--- src/rtl/lower_layer_4_4_merge_if.sv ---
// Handshake/bus bundle for the 4+4 merge stage: run load side and merged output stream.
interface lower_layer_4_4_merge_if #(
    parameter int unsigned DATA_W  = 16,
    parameter int unsigned TAG_W   = 4,
    parameter int unsigned RUN_LEN = 4
);
    logic                       load;
    logic [RUN_LEN*DATA_W-1:0]  left_data;
    logic [RUN_LEN*TAG_W-1:0]   left_tag;
    logic [RUN_LEN*DATA_W-1:0]  right_data;
    logic [RUN_LEN*TAG_W-1:0]   right_tag;
    logic                       out_ready;
    logic                       out_valid;
    logic [DATA_W-1:0]          out_data;
    logic [TAG_W-1:0]           out_tag;
    logic                       out_last;
    logic                       busy;
    logic                       done;

    modport master (
        output load, left_data, left_tag, right_data, right_tag, out_ready,
        input  out_valid, out_data, out_tag, out_last, busy, done
    );

    modport slave (
        input  load, left_data, left_tag, right_data, right_tag, out_ready,
        output out_valid, out_data, out_tag, out_last, busy, done
    );
endinterface

--- src/rtl/lower_layer_4_4_merge.sv ---
// Merges two ascending RUN_LEN-entry (distance, label) runs into one ascending stream; ties take left.
// Optional LL44_SORT_CHECK_EN adds err_unsorted, flagging an unsorted input run at capture.
module lower_layer_4_4_merge #(
    parameter int unsigned DATA_W  = 16,
    parameter int unsigned TAG_W   = 4,
    parameter int unsigned RUN_LEN = 4
) (
    input  logic                   clk,
    input  logic                   rst_n,
    lower_layer_4_4_merge_if.slave bus
`ifdef LL44_SORT_CHECK_EN
    ,
    output logic                   err_unsorted
`endif
);
    localparam int unsigned IdxW  = $clog2(RUN_LEN);
    localparam int unsigned PtrW  = $clog2(RUN_LEN) + 1;
    localparam int unsigned CntW  = $clog2(2 * RUN_LEN) + 1;
    localparam logic [PtrW-1:0] PtrEnd = PtrW'(RUN_LEN);
    localparam logic [CntW-1:0] OutLen = CntW'(2 * RUN_LEN);

    typedef enum logic [0:0] {StIdle, StMerge} state_e;

    state_e                             state_q, state_d;
    logic [RUN_LEN-1:0][DATA_W-1:0]     l_data_q, l_data_d, r_data_q, r_data_d;
    logic [RUN_LEN-1:0][TAG_W-1:0]      l_tag_q, l_tag_d, r_tag_q, r_tag_d;
    logic [PtrW-1:0]                    lp_q, lp_d, rp_q, rp_d;
    logic [CntW-1:0]                    cnt_q, cnt_d;
    logic                               out_valid_q, out_valid_d;
    logic                               out_last_q, out_last_d;
    logic [DATA_W-1:0]                  out_data_q, out_data_d;
    logic [TAG_W-1:0]                   out_tag_q, out_tag_d;
    logic                               busy_q, busy_d;
    logic                               done_q, done_d;

    logic [DATA_W-1:0] l_head, r_head;
    logic              take_left;
    logic [CntW-1:0]   cnt_inc;

`ifdef LL44_SORT_CHECK_EN
    logic                           err_q, err_d;
    logic [RUN_LEN-1:0][DATA_W-1:0] l_in, r_in;
    logic                           unsorted_in;

    always_comb begin
        l_in        = bus.left_data;
        r_in        = bus.right_data;
        unsorted_in = 1'b0;
        for (int i = 0; i < int'(RUN_LEN) - 1; i++) begin
            if (l_in[i] > l_in[i+1] || r_in[i] > r_in[i+1]) begin
                unsorted_in = 1'b1;
            end
        end
    end

    assign err_unsorted = err_q;
`endif

    // Heads are only consulted while their pointer is below RUN_LEN, so the low bits suffice.
    assign l_head  = l_data_q[lp_q[IdxW-1:0]];
    assign r_head  = r_data_q[rp_q[IdxW-1:0]];
    assign cnt_inc = cnt_q + CntW'(1);

    always_comb begin
        if (lp_q == PtrEnd) begin
            take_left = 1'b0;
        end else if (rp_q == PtrEnd) begin
            take_left = 1'b1;
        end else begin
            take_left = (l_head <= r_head);
        end
    end

    always_comb begin
        state_d     = state_q;
        l_data_d    = l_data_q;
        r_data_d    = r_data_q;
        l_tag_d     = l_tag_q;
        r_tag_d     = r_tag_q;
        lp_d        = lp_q;
        rp_d        = rp_q;
        cnt_d       = cnt_q;
        out_valid_d = out_valid_q;
        out_last_d  = out_last_q;
        out_data_d  = out_data_q;
        out_tag_d   = out_tag_q;
        busy_d      = busy_q;
        done_d      = done_q;
`ifdef LL44_SORT_CHECK_EN
        err_d       = err_q;
`endif
        unique case (state_q)
            StIdle: begin
                if (bus.load) begin
                    l_data_d    = bus.left_data;
                    r_data_d    = bus.right_data;
                    l_tag_d     = bus.left_tag;
                    r_tag_d     = bus.right_tag;
                    lp_d        = '0;
                    rp_d        = '0;
                    cnt_d       = '0;
                    out_valid_d = 1'b0;
                    out_last_d  = 1'b0;
                    done_d      = 1'b0;
                    busy_d      = 1'b1;
`ifdef LL44_SORT_CHECK_EN
                    err_d       = unsorted_in;
`endif
                    state_d     = StMerge;
                end
            end
            StMerge: begin
                if (out_valid_q && bus.out_ready && out_last_q) begin
                    out_valid_d = 1'b0;
                    out_last_d  = 1'b0;
                    done_d      = 1'b1;
                    busy_d      = 1'b0;
                    state_d     = StIdle;
                end else if ((!out_valid_q || bus.out_ready) && (cnt_q < OutLen)) begin
                    if (take_left) begin
                        out_data_d = l_head;
                        out_tag_d  = l_tag_q[lp_q[IdxW-1:0]];
                        lp_d       = lp_q + PtrW'(1);
                    end else begin
                        out_data_d = r_head;
                        out_tag_d  = r_tag_q[rp_q[IdxW-1:0]];
                        rp_d       = rp_q + PtrW'(1);
                    end
                    out_valid_d = 1'b1;
                    out_last_d  = (cnt_inc == OutLen);
                    cnt_d       = cnt_inc;
                end
            end
            default: state_d = StIdle;
        endcase
    end

    always_ff @(posedge clk) begin
        if (!rst_n) begin
            state_q     <= StIdle;
            l_data_q    <= '0;
            r_data_q    <= '0;
            l_tag_q     <= '0;
            r_tag_q     <= '0;
            lp_q        <= '0;
            rp_q        <= '0;
            cnt_q       <= '0;
            out_valid_q <= 1'b0;
            out_last_q  <= 1'b0;
            out_data_q  <= '0;
            out_tag_q   <= '0;
            busy_q      <= 1'b0;
            done_q      <= 1'b0;
`ifdef LL44_SORT_CHECK_EN
            err_q       <= 1'b0;
`endif
        end else begin
            state_q     <= state_d;
            l_data_q    <= l_data_d;
            r_data_q    <= r_data_d;
            l_tag_q     <= l_tag_d;
            r_tag_q     <= r_tag_d;
            lp_q        <= lp_d;
            rp_q        <= rp_d;
            cnt_q       <= cnt_d;
            out_valid_q <= out_valid_d;
            out_last_q  <= out_last_d;
            out_data_q  <= out_data_d;
            out_tag_q   <= out_tag_d;
            busy_q      <= busy_d;
            done_q      <= done_d;
`ifdef LL44_SORT_CHECK_EN
            err_q       <= err_d;
`endif
        end
    end

    assign bus.out_valid = out_valid_q;
    assign bus.out_last  = out_last_q;
    assign bus.out_data  = out_data_q;
    assign bus.out_tag   = out_tag_q;
    assign bus.busy      = busy_q;
    assign bus.done      = done_q;
endmodule

--- src/flat_wrapper.sv ---
// flat-port wrapper written by rule: the top's interface ports become plain ports
module lower_layer_4_4_merge_flat 
#(
    parameter int unsigned DATA_W  = 16,
    parameter int unsigned TAG_W   = 4,
    parameter int unsigned RUN_LEN = 4
)
  (clk, rst_n, bus_load, bus_left_data, bus_left_tag, bus_right_data, bus_right_tag, bus_out_ready, bus_out_valid, bus_out_data, bus_out_tag, bus_out_last, bus_busy, bus_done);
  lower_layer_4_4_merge_if #(.DATA_W(DATA_W), .TAG_W(TAG_W), .RUN_LEN(RUN_LEN)) bus_i ();
  input  logic clk;
  input  logic rst_n;
  input wire logic [$bits(bus_i.load)-1:0] bus_load;
  input wire logic [$bits(bus_i.left_data)-1:0] bus_left_data;
  input wire logic [$bits(bus_i.left_tag)-1:0] bus_left_tag;
  input wire logic [$bits(bus_i.right_data)-1:0] bus_right_data;
  input wire logic [$bits(bus_i.right_tag)-1:0] bus_right_tag;
  input wire logic [$bits(bus_i.out_ready)-1:0] bus_out_ready;
  output wire logic [$bits(bus_i.out_valid)-1:0] bus_out_valid;
  output wire logic [$bits(bus_i.out_data)-1:0] bus_out_data;
  output wire logic [$bits(bus_i.out_tag)-1:0] bus_out_tag;
  output wire logic [$bits(bus_i.out_last)-1:0] bus_out_last;
  output wire logic [$bits(bus_i.busy)-1:0] bus_busy;
  output wire logic [$bits(bus_i.done)-1:0] bus_done;
  assign bus_i.load = bus_load;
  assign bus_i.left_data = bus_left_data;
  assign bus_i.left_tag = bus_left_tag;
  assign bus_i.right_data = bus_right_data;
  assign bus_i.right_tag = bus_right_tag;
  assign bus_i.out_ready = bus_out_ready;
  assign bus_out_valid = bus_i.out_valid;
  assign bus_out_data = bus_i.out_data;
  assign bus_out_tag = bus_i.out_tag;
  assign bus_out_last = bus_i.out_last;
  assign bus_busy = bus_i.busy;
  assign bus_done = bus_i.done;
  lower_layer_4_4_merge #(.DATA_W(DATA_W), .TAG_W(TAG_W), .RUN_LEN(RUN_LEN)) u_core (.clk(clk), .rst_n(rst_n), .bus(bus_i));
endmodule
--- config.mk ---
export PLATFORM = asap7
export DESIGN_NAME = lower_layer_4_4_merge_flat
export DESIGN_NICKNAME = d
export VERILOG_FILES = /design/src/rtl/lower_layer_4_4_merge_if.sv /design/src/rtl/lower_layer_4_4_merge.sv /design/src/flat_wrapper.sv
export SDC_FILE = /design/constraint.sdc
export NUM_CORES = 1
export LEC_CHECK = 0
export BUFFER_PORTS_ARGS = -buffer_cell BUFx3_ASAP7_75t_R
export CELL_PAD_IN_SITES_DETAIL_PLACEMENT = 0
export CELL_PAD_IN_SITES_GLOBAL_PLACEMENT = 1
export CORE_MARGIN = 1
export CORE_UTILIZATION = 49
export CORNER = TC
export DETAILED_ROUTE_END_ITERATION = 7
export PLACE_DENSITY_LB_ADDON = 0.1
export SYNTH_ARGS = -nofsm -noshare
export SYNTH_HDL_FRONTEND = slang
export SYNTH_SLANG_ARGS = --single-unit
--- constraint.sdc ---
# times in ps, capacitances in fF
create_clock -name clk -period 784 [get_ports clk]
set_clock_uncertainty 5 [all_clocks]
set_input_delay 78.4 -clock clk [delete_from_list [all_inputs] [get_ports clk]]
set_output_delay 78.4 -clock clk [all_outputs]
set_load 0.5 [all_outputs]
=== Word level (Yosys, flattened, before mapping) ===
Index checks and enable logic that the tools add are counted.

* $add $sub $neg: 3
* Multipliers: 0
* Divide/modulo/power cells: 0
* Order comparisons: 4
* Equal/unequal tests: 10
* Shifts and indexed selects: 0
* Muxes and demuxes: 40
* Bitwise logic cells: 2
* Reductions and logical operators: 12

{| class="wikitable"
|+ Operator list
! kind !! number
|-
| $bmux 16 s2 || 2
|-
| $mux 16 || 3
|-
| $mux 4 || 6
|-
| $mux 3 || 7
|-
| $bmux 4 s2 || 2
|-
| $le 16x16->1 || 1
|-
| $mux 1 || 12
|-
| $ne 2x2->1 const B || 6
|-
| $pmux 3 s2 || 2
|-
| $pmux 1 s2 || 5
|-
| $pmux 4 s2 || 1
|-
| $reduce_and 4->1 || 2
|-
| $add 3x1->3 const B || 2
|-
| $eq 3x3->1 const B || 2
|-
| $lt 2x3->1 const B || 2
|-
| $reduce_and 2->1 || 3
|-
| $reduce_and 3->1 || 2
|-
| $add 4x1->4 const B || 1
|-
| $eq 4x4->1 const B || 1
|-
| $lt 4x4->1 const B || 1
|-
| $logic_and 1x1->1 || 3
|-
| $ne 3x3->1 const B || 1
|-
| $not 1->1 || 2
|-
| $logic_not 1->1 || 1
|-
| $logic_or 1x1->1 || 1
|}

* Register bits: 195
* Latch bits: 0
* Memory bits (writable): 0
* ROM bits: 0
* Logic and storage cells: 97
* Memories kept: 0

=== Logic depth before layout (Yosys ltp) ===
Gate-level depths: netlist of run 1.

* Depth in word-level cells: 9
* Gate-level depth with buffers: 12

=== Worst setup path before layout of run 1 ===
Ideal clock, no wire load.

* Path type: register to register
* Start: register u_core.rp_q[0]
* End: register u_core.out_data_q[10], in the netlist u_core.bus.out_data[10]
* Setup time: 19.5 ps
* Arrival: 413.1 ps
* Setup slack: 346.4 ps
* Stages on the path, launching flop included: 12
* Cell sequence: DFFHQNx1 -> INVx1 -> BUFx2 -> OA211x2 -> OA211x2 -> OR4x1 -> OR4x1 -> OR3x1 -> NAND2x2 -> BUFx3 -> OA211x2 -> AO211x2

* Longest elaborated chain between the ends: 6
* Elaborated cells between the ends (all ways): 7
* Classes of those cells: order compare (1); eq/ne (1); mux (5)

{| class="wikitable"
|+ Ends and longest elaborated chain
! element !! line !! RTL
|-
| start: declaration || lower_layer_4_4_merge.sv:27 || <nowiki>logic [PtrW-1:0] lp_q, lp_d, rp_q, rp_d;</nowiki>
|-
| start signal: assignment || lower_layer_4_4_merge.sv:164 || <nowiki>rp_q <= rp_d;</nowiki>
|-
| $bmux 16 s2 || lower_layer_4_4_merge.sv:61 || <nowiki>assign r_head = r_data_q[rp_q[IdxW-1:0]];</nowiki>
|-
| $mux 16 (implied by the code) || lower_layer_4_4_merge.sv:61 ||
|-
| $le 16x16->1 || lower_layer_4_4_merge.sv:70 || <nowiki>take_left = (l_head <= r_head);</nowiki>
|-
| $mux 1 || lower_layer_4_4_merge.sv:67 || <nowiki>end else if (rp_q == PtrEnd) begin</nowiki>
|-
| $mux 1 || lower_layer_4_4_merge.sv:65 || <nowiki>if (lp_q == PtrEnd) begin</nowiki>
|-
| $mux 16 (*) || lower_layer_4_4_merge.sv:120 || <nowiki>if (take_left) begin</nowiki>
|-
| end signal: assignment || lower_layer_4_4_merge.sv:168 || <nowiki>out_data_q <= out_data_d;</nowiki>
|-
| end: declaration || lower_layer_4_4_merge.sv:31 || <nowiki>logic [DATA_W-1:0] out_data_q, out_data_d;</nowiki>
|}

Every way passes the cells marked *; elsewhere a longest branch is shown, timed or not. The select of a mux whose other input is x is not followed.
A chain may end at the register's enable or synchronous reset.

=== Final worst setup path of run 1 ===
* Start: register u_core.lp_q[0]
* End: register u_core.out_data_q[5], in the netlist u_core.bus.out_data[5]

* Longest elaborated chain between the ends: 6
* Elaborated cells between the ends (all ways): 7
* Classes of those cells: order compare (1); eq/ne (1); mux (5)

{| class="wikitable"
|+ Ends and longest elaborated chain
! element !! line !! RTL
|-
| start: declaration || lower_layer_4_4_merge.sv:27 ||
|-
| start signal: assignment || lower_layer_4_4_merge.sv:163 || <nowiki>lp_q <= lp_d;</nowiki>
|-
| $bmux 16 s2 || lower_layer_4_4_merge.sv:60 || <nowiki>assign l_head = l_data_q[lp_q[IdxW-1:0]];</nowiki>
|-
| $mux 16 (implied by the code) || lower_layer_4_4_merge.sv:60 ||
|-
| $le 16x16->1 || lower_layer_4_4_merge.sv:70 ||
|-
| $mux 1 || lower_layer_4_4_merge.sv:67 ||
|-
| $mux 1 || lower_layer_4_4_merge.sv:65 ||
|-
| $mux 16 (*) || lower_layer_4_4_merge.sv:120 ||
|}

Marked as above.

==> key figures, run 1 <==
Outcome
  • Outcome: finished, final reports clean

Clock tree
  • TritonCTS clock tree: done
  • Root buf cell: BUFx4
  • CTS HTree Levels: 4
  • Clk slew on worst S/H paths: 20 ps
  • CTS sink cnt: 195
  • CTS resizes: 0
  • Clk Latency, worst-skew pair: 88 ps
  • Post-cts hold buffer count: 0
  • Postcts setup bufs: 0
  • Clock Tree Buf Depth: 2
  • CTS buffer count: 17

Synth
  • Yosys warns: 1
  • Synth Cell Area: 150.7 um^2
  • Synth unique cells: 37
  • Average size of a mapped cell: 0.1331 um^2
  • Synthesized Nets: 1,296
  • FF+latch count, synth: 195
  • Dominant synthesized flop cell: DFFHQNx1
  • Mapped Cells: 1,132
  • Seq/Total Area, Yosys: 0.3774
  • Fraction of registers with async set/reset: 0

Routing
  • Via count: 10,950
  • WL final: 3576 um
  • DRC violations left: 0
  • Wire length on M4: 350 um
  • First-pass DRT Iterations: 4
  • Post-route ant nets: 0
  • Top sig layer: M5
  • Vias per inst: 7.883
  • Wirelength per Cell: 2.575 um
  • M3 wire length: 1581 um
  • 1st-iter DRT viols: 382
  • M2 Wirelength: 1506 um

Worst setup path
  • CP Max Fanout: 27
  • Crit-path max cell delay: 118 ps
  • Crit Path Category: flip-flop to flip-flop
  • Crit-path cells: BUFx3 -> INVx1 -> OA211x2 -> OA211x2 -> OR4x1 -> OR4x1 -> NAND3x1 -> AOI21x1 -> OAI21x1 -> AO211x2
  • Slowest stage cell on the critical path: OAI21x1
  • Worst path top cell family by delay: compound AO/OA/AOI/OAI gates
  • CP Data Required Time: 851 ps
  • Startpoint type of the worst setup path: flip-flop
  • Element type at the critical path end: flip-flop
  • Worst EP arrival: 754 ps
  • Worst path buffer plus inverter count: 2

Power
  • Gate power share: 0.219
  • Leak: 154.8 nW
  • Net Sw Power: 0.2106 mW
  • VDD IR max: 0.001405 V
  • Reg power frac: 0.457
  • Cell Pwr Density: 4339 nW/um^2
  • Clk network pwr share: 0.324
  • Pint: 0.5279 mW
  • Sw Ratio: 0.2851

Floorplanning
  • Initial Util: 0.4984
  • Die area: 381.7 um^2
  • I/O pins: 188
  • Rows: 64
  • DIE WIDTH: 19.54 um
  • Die Ht: 19.54 um
  • Core Area: 302.3 um^2

Timing
  • Final setup vio count: 0
  • Max Fclk: 1456 MHz
  • Final Cycle Share: 0.8762
  • Slew Limit Fails: 0
  • Fin crit period: 686.9 ps
  • Rel. slew slack: 0.1498
  • Worst hold slack: 14.20 ps
  • Fin. Hold Viols: 0
  • Slew @ Worst Pin: 272.1 ps
  • Total negative setup slack: 0 ps
  • RSZ-0062 raised after global routing: no

GRT
  • Vias in the first global route: 9,703
  • First-pass GRT wire length: 5350 um
  • Overflow after GRT: 0
  • Total track usage: 0.1118
  • Largest net degree at the start of global routing: 147

Placed design
  • Port Buf Inserts: 187
  • Placed Area: 164.0 um^2
  • GP Congestion: 0.6255
  • Hpwl dp: 2655 um

Finish
  • Antenna cells: 0
  • Fin nets: 1,412
  • Cell area after layout: 170.3 um^2
  • Share of cells above drive strength 1: 0.5313
  • Fill cells: 1,597
  • Area delta synth->final: 12.99%
  • Flip-flop and latch area: 56.89 um^2
  • Multi-input gate area: 81.79 um^2

Min path
  • Tightest Hold Check Type: input port to flip-flop

Flow run
  • Max-Cap Viols: 0
power by group through the flow:
stage,Sequential [mW],Clock [mW],Combinational (mW)
global route,0.338,0.250,0.169
CTS,0.338,0.242,0.161
finish,0.337,0.239,0.162
detailed placement,0.348,0,0.160
floorplan,0.345,0,0.129
global placement,0.348,0,0.160
per-layer routing:
layer,GRT usage,up-vias
M1,-,4217
M2,0.2808,5931
M3,0.1996,679
M4,0.03776,123
M5,0.03146,0
M6,0,0
M7,0,-
synthesized netlist by cell type (9+ instances only):
cell type,instances,area share
OA211x2,251,0.19
OR2x2,71,0.041
AO211x2,37,0.057
AO21x1,9,0.0052
NOR2x1,29,0.017
OA21x2,17,0.012
AOI21x1,9,0.0070
NAND2x1,168,0.098
OAI21x1,12,0.0093
AND3x1,27,0.016
OR4x1,10,0.0068
BUFx2,86,0.042
DFFHQNx1,195,0.38
AOI211x1,10,0.012
AND2x2,47,0.027
INVx1,90,0.026
flip-flops by register name, summed over array words and instances, names as in the netlist:
name,cells
u_core.bus.busy,1
u_core.rp_q,3
u_core.bus.out_tag,4
u_core.bus.out_valid,1
u_core.l_data_q,64
u_core.cnt_q,4
u_core.bus.out_last,1
u_core.lp_q,3
u_core.state_q,1
u_core.r_tag_q,16
u_core.bus.done,1
u_core.bus.out_data,16
u_core.r_data_q,64
u_core.l_tag_q,16
metrics by stage:
stage	instances	worst slack [ps]	total power [mW]	util
2_1_floorplan	1132	346.4	0.4741	-
3_3_place_gp	1356	108.1	0.5078	0.5423
3_5_place_dp	1356	103.3	0.5080	0.5423
4_1_cts	1388	103.9	0.7402	0.5617
5_1_grt	1389	76.05	0.7574	0.5631
6_report	1389	97.06	0.7386	0.5631
path summary, 6_finish.rpt:
path | to | from | cells past startpoint | slack [ps]
worst max-delay path | u_core.bus.out_data[5] | u_core.lp_q[0] | 10 | 97
worst min register to register | u_core.bus.done | u_core.bus.done | 1 | 55
worst min-delay path | u_core.r_tag_q[1] | bus_right_tag[1] | 2 | 14
worst max register to register | u_core.bus.out_data[5] | u_core.lp_q[0] | 10 | 97
worst register-to-register path, stage by stage (launching register included):
cell and delay (ps):
DFFHQNx1 52, BUFx3 40, INVx1 79, OA211x2 92, OA211x2 34, OR4x1 51, OR4x1 46, NAND3x1 21
AOI21x1 66, OAI21x1 120, AO211x2 68
layout by cell type (no fill, tap or decap), types with 3 or more instances in the layout:
cell type,instances
OA211x2,251
BUFx3,193
DFFHQNx1,193
NAND2x1,168
INVx1,90
OR2x2,71
AND2x2,47
AO211x2,37
NOR2x1,29
AND3x1,27
BUFx10,18
OA21x2,17
OAI21x1,12
AOI211x1,10
OR4x1,10
AO21x1,9
AOI21x1,9
OR3x1,8
AO221x1,8
AND4x1,7
MAJx2,5
XNOR2x2,4
INVx5,4
INVx6,3
layout make-up:
| cell class | instances | area share |
|---|---|---|
| multi-input combinational | 744 | 0.4804 |
| sequential | 195 | 0.3342 |
| timing repair buffer | 198 | 0.1052 |
| clock buffer | 23 | 0.02578 |
| inverter | 92 | 0.02389 |
| tap | 128 | 0.02192 |
| clock inverter | 9 | 0.008564 |
kinds of logic after synthesis:
kind of cell    share of synthesized area
xor+xnor                         0.004257
compound gates                     0.3141
buf+inv                           0.07983
simple gates                       0.2201
fa+ha+maj                        0.004354
flops                              0.3774
Power figures use the tool's default switching activity.
==> inputs of run 2 (changes only) <==
- CORE_ASPECT_RATIO: default -> 1.4
==> key figures, run 2 (synthesis gave the netlist of run 1 again) <==
GRT
  • First-pass GRT wire length: 5476 um
  • Total track usage: 0.1156
  • Largest net degree at the start of global routing: 110
  • Vias in the first global route: 9,788
  • Overflow after GRT: 0

Clock tree
  • CTS resizes: 0
  • Clk slew on worst S/H paths: 19 ps
  • Post-cts hold buffer count: 0
  • TritonCTS clock tree: done
  • Clk Latency, worst-skew pair: 90 ps
  • Postcts setup bufs: 0
  • Clock Tree Buf Depth: 2
  • CTS sink cnt: 195
  • CTS buffer count: 17
  • CTS HTree Levels: 4
  • Root buf cell: BUFx4

Timing
  • Total negative setup slack: 0 ps
  • Final setup vio count: 0
  • Fin worst setup slack: 107.1 ps
  • Rel. slew slack: 0.1701
  • Final Cycle Share: 0.8634
  • Slew @ Worst Pin: 265.6 ps
  • Worst hold slack: 11.52 ps
  • Fin. Hold Viols: 0
  • RSZ-0062 raised after global routing: no
  • Fin crit period: 676.9 ps
  • Slew Limit Fails: 0
  • Max Fclk: 1477 MHz

Placed design
  • Hpwl dp: 2714 um
  • Inst Count DP: 1,381
  • Pre-CTS setup slack: 113.9 ps
  • GP Congestion: 0.5640
  • Port Buf Inserts: 187
  • Placed Area: 164.8 um^2

Routing
  • DRC violations left: 0
  • Wirelength per Cell: 2.604 um
  • Post-route ant nets: 0
  • First-pass DRT Iterations: 4
  • WL final: 3679 um
  • 1st-iter DRT viols: 379
  • Vias per inst: 7.679
  • Via count: 10,850

Finish
  • Most frequent cells in the layout: 251 x OA211x2, 193 x BUFx3, 193 x DFFHQNx1
  • Final Util: 0.5671
  • Multi-input gate area: 81.79 um^2
  • Flip-flop and latch area: 56.89 um^2
  • Share of cells above drive strength 1: 0.5313
  • Cell area after layout: 171.5 um^2
  • Fin nets: 1,412
  • Area delta synth->final: 13.85%
  • Largest registers: u_core.l_data_q: 64 flops, u_core.r_data_q: 64 flops
  • Final Non-Filler Cells: 1,413
  • Fill cells: 1,622
  • Antenna cells: 0
  • Most common cell after layout, fill and taps aside: OA211x2

Power
  • Leak: 155.9 nW
  • Cell Pwr Density: 4495 nW/um^2
  • Total power: 0.7711 mW
  • VDD IR max: 0.001611 V

Floorplanning
  • Rows: 76
  • DIE WIDTH: 16.82 um
  • Die Ht: 22.75 um
  • Core Area: 302.5 um^2
  • Die area: 382.6 um^2
  • I/O pins: 188
  • Initial Util: 0.4981

Worst setup path
  • Element type at the critical path end: flip-flop
  • CP Max Fanout: 27
  • CP Data Required Time: 853 ps
  • Startpoint type of the worst setup path: flip-flop
  • Worst EP arrival: 746 ps
  • Crit Path Category: flip-flop to flip-flop

Outcome
  • Outcome: finished, final reports clean

Flow run
  • Max-Cap Viols: 0

Min path
  • Tightest Hold Check Type: input port to flip-flop
run 2: path summary, 6_finish.rpt:
path	startpoint	end	slack, ps	depth (start not counted)
worst min-delay path	bus_right_data[16]	u_core.r_data_q[16]	12	2
worst max-delay path	u_core.lp_q[0]	u_core.bus.out_data[3]	107	10
worst min register to register	u_core.bus.done	u_core.bus.done	55	1
worst max register to register	u_core.lp_q[0]	u_core.bus.out_data[3]	107	10
run 2: layout make-up:
type | instances | share of cell area
clock buffers | 28 | 0.03459
clock inverters | 4 | 0.005014
inverters | 92 | 0.02371
multi-input cells | 744 | 0.4768
flip-flops and latches | 195 | 0.3316
well taps | 152 | 0.02584
repair buffers | 198 | 0.1024
run 2: where the power goes:
group | internal (mW) | switching (mW) | leakage (nW)
registers | 0.323 | 0.0150 | 44.1
clock network | 0.161 | 0.111 | 9.48
logic | 0.0822 | 0.0784 | 102
run 2: per-layer routing:
layer / vias up / routed length (um) / GRT usage
M7: - / 0 / 0
M4: 106 / 271 / 0.03682
M6: 0 / 0 / 0
M1: 4217 / - / -
M3: 582 / 1832 / 0.2376
M2: 5945 / 1446 / 0.2569
M5: 0 / 129 / 0.03062
run 2: worst max-delay path, cell delays in order, from the launching register on:
cell and delay [ps]:
DFFHQNx1 52, BUFx3 40, INVx1 72, OA211x2 77
OA211x2 34, OR4x1 49, OR4x1 44, NAND3x1 21
AOI21x1 66, OAI21x1 122, AO211x2 66
==> inputs of run 3 (changes only) <==
- BUFFER_PORTS_ARGS: -buffer_cell BUFx3_ASAP7_75t_R -> -buffer_cell BUFx2_ASAP7_75t_R
- CORE_ASPECT_RATIO: 1.4 -> default
- PLACE_DENSITY_LB_ADDON: 0.1 -> 0.12
==> key figures, run 3 (synthesis gave the netlist of run 1 again) <==
Min path
  • Tightest Hold Check Type: input port to flip-flop
  • Hold path start: bus_right_data[51]

GRT
  • Overflow after GRT: 0
  • Largest net degree at the start of global routing: 132
  • Total track usage: 0.1119
  • Vias in the first global route: 9,686
  • First-pass GRT wire length: 5335 um

Timing
  • Max Fclk: 1444 MHz
  • RSZ-0062 raised after global routing: no
  • Slew @ Worst Pin: 252.8 ps
  • Final setup vio count: 0
  • Slew Limit Fails: 0
  • Fin crit period: 692.5 ps
  • Rel. slew slack: 0.2101
  • Total negative setup slack: 0 ps
  • Final Cycle Share: 0.8833
  • Fin. Hold Viols: 0

Routing
  • Wirelength per Cell: 2.571 um
  • Post-route ant nets: 0
  • WL final: 3569 um
  • DRC violations left: 0
  • Vias per inst: 7.906
  • Top sig layer: M5
  • M3 wire length: 1596 um
  • 1st-iter DRT viols: 354
  • First-pass DRT Iterations: 4
  • Wire length on M4: 322 um
  • M2 Wirelength: 1520 um
  • Via count: 10,970

Power
  • VDD IR max: 0.001505 V
  • Cell Pwr Density: 4321 nW/um^2
  • Leak: 146.4 nW

Flow run
  • Max-Cap Viols: 0

Finish
  • Fin nets: 1,411
  • Most common cell after layout, fill and taps aside: OA211x2
  • Share of cells above drive strength 1: 0.5310
  • Largest registers: u_core.l_data_q: 64 flops, u_core.r_data_q: 64 flops
  • Area delta synth->final: 11.07%
  • Most frequent cells in the layout: 251 x OA211x2, 193 x DFFHQNx1, 186 x BUFx2
  • Antenna cells: 0
  • Final Non-Filler Cells: 1,388
  • Fill cells: 1,571

Worst setup path
  • CP Max Fanout: 27
  • Reg-to-reg slack, setup: 92 ps
  • Worst path buffer plus inverter count: 2
  • Crit-path cells: BUFx3 -> INVx1 -> OA211x2 -> OA211x2 -> OR4x1 -> OR4x1 -> NAND3x1 -> AOI21x1 -> OAI21x1 -> AO211x2
  • Crit Path Category: flip-flop to flip-flop
  • Worst path top cell family by delay: compound AO/OA/AOI/OAI gates
  • Startpoint type of the worst setup path: flip-flop
  • Worst EP arrival: 760 ps
  • Reg2reg start: u_core.rp_q[0]
  • Slowest stage cell on the critical path: OAI21x1
  • Element type at the critical path end: flip-flop
  • Crit-path max cell delay: 118 ps
  • CP Data Required Time: 851 ps
  • CP Launch Point: u_core.rp_q[0]

Floorplanning
  • Die area: 381.7 um^2
  • Core Area: 302.3 um^2
  • Rows: 64
  • Die Ht: 19.54 um
  • DIE WIDTH: 19.54 um
  • I/O pins: 188
  • Initial Util: 0.4984

Clock tree
  • Root buf cell: BUFx4
  • CTS sink cnt: 195
  • Clk Latency, worst-skew pair: 88 ps
  • Clock Tree Buf Depth: 2
  • Postcts setup bufs: 0
  • CTS HTree Levels: 4
  • CTS resizes: 0
  • Post-cts hold buffer count: 0
  • CTS buffer count: 17
  • Clk slew on worst S/H paths: 21 ps
  • TritonCTS clock tree: done

Placed design
  • GP Congestion: 0.6271
  • Hpwl dp: 2599 um
  • Port Buf Inserts: 187
  • Inst Count DP: 1,356

Outcome
  • Outcome: finished, final reports clean
==> run 3: worst paths after layout <==
kind                                                to  cells past startpoint
worst max-delay path            u_core.bus.out_data[2]                     10
worst min-delay path               u_core.r_data_q[51]                      2
worst max register to register  u_core.bus.out_data[2]                     10
worst min register to register         u_core.bus.done                      1
==> run 3: power breakdown <==
group	internal, mW	switching, mW	total (mW)
sequential	0.322	0.0146	0.337
clock	0.109	0.122	0.231
combinational	0.0763	0.0787	0.155
total	0.508	0.215	0.723
==> run 3: through the flow <==
stage | setup slack (ps) | total power, mW | hold WS [ps] | util | instance area, um^2
2_1_floorplan | 346.4 | 0.4741 | 51.81 | - | 150.7
3_3_place_gp | 104.8 | 0.5013 | 55.61 | 0.5332 | 161.2
3_5_place_dp | 104.1 | 0.5015 | 56.07 | 0.5332 | 161.2
4_1_cts | 103.6 | 0.7246 | 13.01 | 0.5536 | 167.4
5_1_grt | 70.38 | 0.7419 | 8.949 | 0.5536 | 167.4
6_report | 91.51 | 0.7232 | 15.04 | 0.5536 | 167.4
==> run 3: layer usage <==
layer,up-vias,global-route usage
M1,4215,-
M6,0,0
M7,-,0
M3,661,0.2020
M2,5977,0.2841
M5,0,0.03092
M4,121,0.03216
==> run 3: area by class of cell <==
class                           count  area (um^2)  area share
Inverter                           92        4.068     0.02431
Clock buffer                       20        3.805     0.02274
Multi-Input combinational cell    744        81.79      0.4887
Timing Repair Buffer              197        14.71     0.08790
Sequential cell                   195        56.89      0.3399
Clock inverter                     12        2.362     0.01411
Tap cell                          128        3.732     0.02230
